## src/rtl/ad738x_spi_frontend.sv

```systemverilog
// SPI master for AD738x simultaneous-sampling SAR ADCs: init/config/readback sequence,
// then continuous N_CH-lane capture with a fixed frame rate.
module ad738x_spi_frontend #(
  parameter int          N_CH       = 2,
  parameter int          DATA_W     = 16,
  parameter int          CLK_DIV    = 1,
  parameter int          FRAME_CLKS = 34,
  parameter logic [11:0] CFG1_VAL   = 12'h022,
  parameter int          MAX_RETRY  = 3
) (
  input  logic                     clk_i,
  input  logic                     rst_ni,
  input  logic                     init_i,
  input  logic                     stop_i,
  output logic                     ready_o,
  output logic                     fault_o,
  output logic [N_CH*DATA_W-1:0]   data_o,
  output logic                     valid_o,
  input  logic [N_CH-1:0]          sdi_i,
  output logic                     cs_n_o,
  output logic                     sclk_o,
  output logic                     sdo_o
);

  localparam int BP  = 2 * CLK_DIV;
  localparam int ACT = BP * DATA_W;
  localparam int FW  = $clog2(FRAME_CLKS);
  localparam int PW  = $clog2(BP);
  localparam int BW  = $clog2(DATA_W + 1);

  if (FRAME_CLKS < ACT + 2) begin : g_frame_chk
    $error("FRAME_CLKS too short for one full command frame");
  end
  if (N_CH < 1 || N_CH > 4 || DATA_W < 12 || DATA_W > 32 || MAX_RETRY < 1 || MAX_RETRY > 15)
  begin : g_param_chk
    $error("ad738x_spi_frontend parameter out of range");
  end

  typedef enum logic [2:0] {
    S_IDLE, S_RESET, S_CLEAR, S_CONFIG, S_READBACK, S_CHECK, S_SAMPLE, S_FAULT
  } state_t;

  state_t            state, nxt_state;
  logic [FW-1:0]     f, nxt_f;
  logic [PW-1:0]     ph, nxt_ph;
  logic [BW-1:0]     bitn, nxt_bit;
  logic [3:0]        retry, nxt_retry;
  logic [DATA_W-1:0] sh [N_CH];
  logic [N_CH*DATA_W-1:0] sh_flat;
  logic              halted, frame_end, nxt_act, nxt_sclk, cmd_bit, rb_ok, load, clear;
  logic [11:0]       rb_field;

  function automatic logic [15:0] cmd16(input state_t s);
    case (s)
      S_RESET:    cmd16 = 16'hA03C;
      S_CLEAR:    cmd16 = 16'hA000;
      S_CONFIG:   cmd16 = {4'h9, CFG1_VAL};
      S_READBACK: cmd16 = 16'h1000;
      default:    cmd16 = 16'h0000;
    endcase
  endfunction

  assign halted    = (state == S_IDLE) || (state == S_FAULT);
  assign frame_end = (f == FW'(FRAME_CLKS - 1));
  // Left-justify lane 0 in 32 bits so the register field sits at [27:16] for any DATA_W.
  assign rb_field  = 12'((32'(sh[0]) << (32 - DATA_W)) >> 16);
  assign rb_ok     = (rb_field == CFG1_VAL);

  always_comb begin
    nxt_state = state;
    nxt_retry = retry;
    case (state)
      S_IDLE:     if (init_i) nxt_state = S_RESET;
      S_FAULT:    if (init_i) begin
                    nxt_state = S_RESET;
                    nxt_retry = '0;
                  end
      S_RESET:    if (frame_end) nxt_state = S_CLEAR;
      S_CLEAR:    if (frame_end) nxt_state = S_CONFIG;
      S_CONFIG:   if (frame_end) nxt_state = S_READBACK;
      S_READBACK: if (frame_end) nxt_state = S_CHECK;
      S_CHECK:    if (frame_end) begin
                    if (rb_ok) begin
                      nxt_state = S_SAMPLE;
                      nxt_retry = '0;
                    end else begin
                      nxt_retry = retry + 4'd1;
                      nxt_state = (nxt_retry == 4'(MAX_RETRY)) ? S_FAULT : S_RESET;
                    end
                  end
      S_SAMPLE:   if (frame_end && stop_i) nxt_state = S_IDLE;
      default:    nxt_state = S_IDLE;
    endcase

    nxt_f   = '0;
    nxt_ph  = '0;
    nxt_bit = '0;
    if (!halted && !frame_end) begin
      nxt_f   = f + 1'b1;
      nxt_ph  = ph + 1'b1;
      nxt_bit = bitn;
      if (ph == PW'(BP - 1)) begin
        nxt_ph = '0;
        if (bitn != BW'(DATA_W)) nxt_bit = bitn + 1'b1;
      end
    end
  end

  // Pins are registered from the next-cycle frame position so they line up with f.
  assign nxt_act  = (nxt_state != S_IDLE) && (nxt_state != S_FAULT) && (nxt_f < FW'(ACT));
  assign nxt_sclk = !nxt_act || (nxt_ph >= PW'(CLK_DIV));
  assign cmd_bit  = 1'(({cmd16(nxt_state), 16'h0000} << nxt_bit) >> 31);
  assign load     = nxt_act && (nxt_ph == PW'(CLK_DIV));
  assign clear    = halted && (nxt_state == S_RESET);

  always_comb begin
    sh_flat = '0;
    for (int c = 0; c < N_CH; c++) sh_flat[c*DATA_W +: DATA_W] = sh[c];
  end

  always_ff @(posedge clk_i or negedge rst_ni) begin
    if (!rst_ni) begin
      state   <= S_IDLE;
      f       <= '0;
      ph      <= '0;
      bitn    <= '0;
      retry   <= '0;
      cs_n_o  <= 1'b1;
      sclk_o  <= 1'b1;
      sdo_o   <= 1'b0;
      valid_o <= 1'b0;
      ready_o <= 1'b0;
      fault_o <= 1'b0;
      data_o  <= '0;
      for (int c = 0; c < N_CH; c++) sh[c] <= '0;
    end else begin
      state   <= nxt_state;
      f       <= nxt_f;
      ph      <= nxt_ph;
      bitn    <= nxt_bit;
      retry   <= nxt_retry;
      cs_n_o  <= !nxt_act;
      sclk_o  <= nxt_sclk;
      sdo_o   <= nxt_act && cmd_bit;
      ready_o <= (nxt_state == S_SAMPLE);
      fault_o <= (nxt_state == S_FAULT);
      valid_o <= (state == S_SAMPLE) && (nxt_f == FW'(ACT));
      if ((state == S_SAMPLE) && (nxt_f == FW'(ACT))) data_o <= sh_flat;
      for (int c = 0; c < N_CH; c++) begin
        if (clear)     sh[c] <= '0;
        else if (load) sh[c] <= {sh[c][DATA_W-2:0], sdi_i[c]};
      end
    end
  end

endmodule
```

## config.mk

```make
export PLATFORM = ihp-sg13g2
export DESIGN_NAME = ad738x_spi_frontend
export DESIGN_NICKNAME = d
export VERILOG_FILES = /design/src/rtl/ad738x_spi_frontend.sv
export SDC_FILE = /design/constraint.sdc
export NUM_CORES = 1
export LEC_CHECK = 0
export BUFFER_PORTS_ARGS = -buffer_cell sg13g2_buf_2
export CAP_MARGIN = 20
export CORE_ASPECT_RATIO = 0.75
export CORE_MARGIN = 20
export CORE_UTILIZATION = 58
export CTS_BUF_LIST = sg13g2_buf_8 sg13g2_buf_16
export CTS_CLUSTER_DIAMETER = 40
export CTS_CLUSTER_SIZE = 8
export DETAILED_ROUTE_END_ITERATION = 16
export HOLD_SLACK_MARGIN = 0.05
export PLACE_DENSITY = 0.8
export REMOVE_ABC_BUFFERS = 1
export SYNTH_ARGS = -nofsm -noshare
export SYNTH_HDL_FRONTEND = slang
export SYNTH_SLANG_ARGS = --single-unit
```

## constraint.sdc

```tcl
create_clock -name clk_i -period 1.9 [get_ports clk_i]
set_input_delay 0.475 -clock clk_i [delete_from_list [all_inputs] [get_ports clk_i]]
set_output_delay 0.475 -clock clk_i [all_outputs]
set_load 0.05 [all_outputs]
```

==> results of run 1 <==
sequential cells by signal (all words and copies together), names as in the netlist, 3 cells and up:
signal,count
sh,20
rb_field,12
bitn,5
retry,4
data_o,32
state,3
f,6
layout by cell type (no fill, tap or decap), drive strengths merged:
cell type and instances:
inv 19, xnor2 7, a221oi 4, nand4 4, nor4 10, mux2 30, or3 1, buf 106
a21oi 44, o21ai 9, or4 2, nand2 84, or2 4, xor2 7, nand3 4, a22oi 2
and2 6, nor3 3, nor2 27, a21o 5, nand2b 10, dfrbpq 89, nor2b 6, and3 3
cell type report:
class | count | area, µm² | area share, %
Sequential cell | 89 | 4360 | 49.2
Multi-Input combinational cell | 272 | 2910 | 32.8
Clock buffer | 17 | 749 | 8.45
Timing Repair Buffer | 89 | 742 | 8.37
Inverter | 12 | 70.8 | 0.798
Clock inverter | 7 | 38.1 | 0.430
metrics by stage:
stage | instance area (µm²) | hold WS (ns) | util, % | instances
after floorplan | 7340 | 0.277 | - | 373
after global placement | 8080 | 0.283 | 65.2 | 462
after detailed placement | 8080 | 0.295 | 65.2 | 462
after CTS | 8870 | 0.302 | 71.6 | 486
after global routing | 8870 | 0.313 | 71.6 | 486
final | 8870 | 0.301 | 71.6 | 486
critical path, cell delays in order (launching register included):
cell and delay [ns]:
dfrbpq_1 0.20, nand2b_2 0.16, nor3_2 0.22, a221oi_1 0.14, a22oi_1 0.27, inv_4 0.08
nor4_2 0.24, buf_2 0.23, a21oi_2 0.05
cell families (layout without fill, tap and decap cells):
| kind of cell | count (synthesis) | after routing | synth area share [%] |
|---|---|---|---|
| simple gates | 164 | 164 | 18.2 |
| flops | 89 | 89 | 57.9 |
| xor+xnor | 14 | 14 | 2.70 |
| buf+inv | 31 | 125 | 3.45 |
| mux | 30 | 30 | 7.23 |
| compound gates | 64 | 64 | 10.5 |
worst paths after layout:
kind | startpoint | to | slack (ns)
worst max-delay path | f[4] | sh[0] | 0.19
worst min-delay path | sh[15] | sh[15] | 0.30
worst max register to register | f[4] | sh[0] | 0.19
worst min register to register | sh[15] | sh[15] | 0.30
max in group asynchronous | rst_ni | ph | 0.96
min in group asynchronous | rst_ni | data_o[7] | 0.54
power by group:
part	switching, mW	internal (mW)
clock	0.566	1.27
combinational	0.671	0.478
sequential	0.246	3.09
total	1.48	4.84
per-layer routing:
layer / global-route usage (%) / wire (µm) / part of all wire, %
Metal5: 0 / 0 / 0
Metal4: 0 / 391 / 3.0
Metal2: 18.4 / 6700 / 52
Metal3: 12.2 / 5750 / 45
==> flow_metrics.env, run 1 <==
export IMPL_worstPathMaxFanout=8
export IMPL_root_buffer="buf_8"
export IMPL_die_w_um=172
export IMPL_synth_top_cell_by_area="dfrbpq_1"
export IMPL_num_rows=25
export IMPL_grt_antenna_before_repair=0
export IMPL_ios=44
export IMPL_fin_crit_ns=1.71
export IMPL_synth_warnings=1
export IMPL_p_leak_nw=289
export IMPL_postCtsSetupBuffers=0
export IMPL_dieArea_um2=23800
export IMPL_core_um2=12400
export IMPL_peakVddDrop_uv=11100
export IMPL_post_cts_resized=0
export IMPL_gp_congestion=0.486
export IMPL_via_per_inst=6.29
export IMPL_track_usage_pct=7.48
export IMPL_final_nets=487
export IMPL_critical_path_class="flop to flop"
export IMPL_drtIter0Drc=162
export IMPL_yosysMostFrequentCell="dfrbpq_1"
export IMPL_rsz0062_at_grt="false"
export IMPL_synth_area_leaders="dfrbpq_1, nand2_1, mux2_1, a21oi_2, nor2_1"
export IMPL_report_final_slew_viol_count=0
export IMPL_post_drt_wl_per_cell_um=26.4
export IMPL_first_global_vias=3180
export IMPL_grt_overflow_total=0
export IMPL_tns_ns=0
export IMPL_area_growth_pct=17.8
export IMPL_drive_gt1_share_pct=22.0
export IMPL_post_place_ws_ns=0.169
export IMPL_numCtsBuffers=17
export IMPL_synthFlopType="dfrbpq_1"
export IMPL_ant_nets=0
export IMPL_crit_required_ns=2.06
export IMPL_rr_worst_depth=8
export IMPL_ys_seq_area_share_pct=57.9
export IMPL_clock_sinks=89
export IMPL_diodes=0
export IMPL_hpwlAfterDp_um=9690
export IMPL_clock_tree_buffer_depth=2
export IMPL_arrival_ns=1.87
export IMPL_violations="max-fanout violations"
export IMPL_initial_core_util_pct=60.8
export IMPL_max_freq_ghz=0.585
export IMPL_grt_max_degree=17
export IMPL_syn_inst=392
export IMPL_ys_seq_elements=89
export IMPL_fin_crit_sh_pct=90.0
export IMPL_drv_cap=0
export IMPL_nWellTaps=0
export IMPL_port_buffers=43
export IMPL_status="complete, but fails checks"
export IMPL_cts_hold_buffers_added=0
export IMPL_start_kind="flop"
export IMPL_setup_viol=0
export IMPL_htree_levels=4
export IMPL_syn_area_um2=7530
export IMPL_finalClockSkew_ns=0.0224
export IMPL_worst_slack_ns=0.189
export IMPL_clk_pin_slew_ns=0.03
export IMPL_die_h_um=139
export IMPL_drt_total_wl_um=12800
export IMPL_avgSynthCellArea_um2=19.2
export IMPL_hold_violations=0
export IMPL_fill_cells=531
export IMPL_first_pass_iters=4
export IMPL_cts_tree="built"
export IMPL_tightest_slew_ns=0.513
export IMPL_hp_class="flop to flop"
export IMPL_yosys_top_cells_count="dfrbpq_1, nand2_1, a21oi_2, mux2_1, nor2_1"
export IMPL_clock_latency_ns=0.30
export IMPL_min_path_cells=2
export IMPL_pwr_density_cell_nw_per_um2=713
export IMPL_grt_first_pass_wirelength_um=20400
export IMPL_yosysTopAreaCellShare_pct=57.9
export IMPL_relSlewSlack_pct=79.6
export IMPL_route_detailed_drc=0
export IMPL_num_vias=3058
export IMPL_synth_cell_types=33
export IMPL_end_kind="flop"
export IMPL_power_mw=6.32
export IMPL_drv_fanout=1
No activity file was read; power rests on OpenSTA's default activity.
==> inputs of run 2 (changes only) <==
CORE_UTILIZATION = 61   (was 58)
PLACE_DENSITY = 0.84   (was 0.8)
clock period = 2.2 ns   (was 1.9 ns; I/O delays follow)
==> flow_metrics.env, run 2 (same netlist as run 1, synthesis figures left out) <==
export IMPL_dieArea_um2=22900
export IMPL_root_buffer="buf_8"
export IMPL_metal4_length_um=255
export IMPL_r2r_slack_ns=0.24
export IMPL_num_rows=24
export IMPL_design_area_um2=8850
export IMPL_initial_core_util_pct=65.0
export IMPL_multi_input_area_um2=2910
export IMPL_final_nets=483
export IMPL_relSlewSlack_pct=82.5
export IMPL_die_h_um=136
export IMPL_grt_overflow_total=0
export IMPL_num_vias=2996
export IMPL_tightest_slew_ns=0.439
export IMPL_diodes=0
export IMPL_violations="max-fanout violations"
export IMPL_drv_cap=0
export IMPL_p_leak_nw=242
export IMPL_whs_ns=0.299
export IMPL_rr_worst_depth=10
export IMPL_drt_total_wl_um=12600
export IMPL_min_path_cells=2
export IMPL_metal3WireLength_um=5600
export IMPL_crit_required_ns=2.37
export IMPL_worstPathMaxFanout=8
export IMPL_final_cell_mix="dfrbpq_1, nand2_1, buf_2"
export IMPL_finalClockSkew_ns=0.0153
export IMPL_grt_first_pass_wirelength_um=20300
export IMPL_gp_congestion=0.500
export IMPL_rsz0062_at_grt="false"
export IMPL_cts_tree="built"
export IMPL_power_mw=5.47
export IMPL_core_um2=11600
export IMPL_drive_gt1_share_pct=22.0
export IMPL_cts_hold_buffers_added=0
export IMPL_hpwlAfterDp_um=9500
export IMPL_clk_pin_slew_ns=0.03
export IMPL_drtIter0Drc=143
export IMPL_drv_fanout=1
export IMPL_status="complete, but fails checks"
export IMPL_fin_util_pct=76.4
export IMPL_wl_metal2_um=6760
export IMPL_path_cells="buf_1 > nor3_1 > a21oi_1 > nand2_1 > nor2_1 > nor2b_1 > buf_2 > buf_2 > nand2_1 > a21oi_2"
export IMPL_tns_ns=0
export IMPL_ant_nets=0
export IMPL_ios=44
export IMPL_finalNonFillerCells=482
export IMPL_nWellTaps=0
export IMPL_clock_tree_buffer_depth=2
export IMPL_clock_sinks=89
export IMPL_start_kind="flop"
export IMPL_clock_latency_ns=0.30
export IMPL_fin_crit_sh_pct=89.0
export IMPL_slowest_stage="nor2b_1"
export IMPL_final_common_cell="dfrbpq_1"
export IMPL_largest_reg_flops=32
export IMPL_max_freq_ghz=0.511
export IMPL_post_drt_wl_per_cell_um=26.2
export IMPL_grt_max_degree=17
export IMPL_track_usage_pct=7.84
export IMPL_worst_slack_ns=0.242
export IMPL_fill_cells=460
export IMPL_arrival_ns=2.13
export IMPL_crit_path_max_incr_delay_ns=0.29
export IMPL_setup_viol=0
export IMPL_ff_latch_area_um2=4360
export IMPL_postCtsSetupBuffers=0
export IMPL_end_kind="flop"
export IMPL_die_w_um=168
export IMPL_via_per_inst=6.22
export IMPL_route_detailed_drc=0
export IMPL_hold_violations=0
export IMPL_post_place_ws_ns=0.311
export IMPL_placedCellCount=458
export IMPL_peakVddDrop_uv=9320
export IMPL_fin_crit_ns=1.96
export IMPL_first_pass_iters=4
export IMPL_area_growth_pct=17.6
export IMPL_post_cts_resized=0
export IMPL_htree_levels=4
export IMPL_top_register="data_o"
export IMPL_report_final_slew_viol_count=0
export IMPL_place_area_um2=8060
export IMPL_numCtsBuffers=17
export IMPL_port_buffers=43
export IMPL_grt_antenna_before_repair=0
export IMPL_critical_path_class="flop to flop"
export IMPL_first_global_vias=3166
export IMPL_hp_class="flop to flop"
export IMPL_pwr_density_cell_nw_per_um2=618
[run 2: changes by cell type in the layout (fill, tap and decap cells not counted), sizes merged]
cell / change
buf: -4
[run 2: final timing paths]
check                      startpoint         end
min reg2reg                data_o[11]  data_o[11]
min in group asynchronous      rst_ni        f[1]
max in group asynchronous      rst_ni  data_o[10]
max                          state[1]       sh[5]
max reg2reg                  state[1]       sh[5]
min                        data_o[11]  data_o[11]
[run 2: area by class of cell]
| type | count | share of cell area [%] |
|---|---|---|
| inverter | 12 | 0.800 |
| sequential | 89 | 49.3 |
| clock inverter | 7 | 0.431 |
| timing repair buffer | 85 | 8.20 |
| multi-input combinational | 272 | 32.8 |
| clock buffer | 17 | 8.47 |
[run 2: power breakdown]
group | switching [mW] | internal [mW] | total [mW]
logic | 0.589 | 0.425 | 1.01
registers | 0.208 | 2.67 | 2.88
clock network | 0.486 | 1.10 | 1.58
[run 2: critical path: cells and delay by family (launching register included)]
kind | cells | cell delay, ns
simple gates | 5 | 0.97
buf+inv | 3 | 0.46
flops | 1 | 0.20
compound gates | 2 | 0.18
[run 2: per-layer routing]
metal	track usage, %	vias up	share of wire (%)
Metal1	-	1568	-
Metal4	0	0	2.0
Metal3	12.3	46	44
Metal2	20.1	1382	54
Metal5	0	-	0
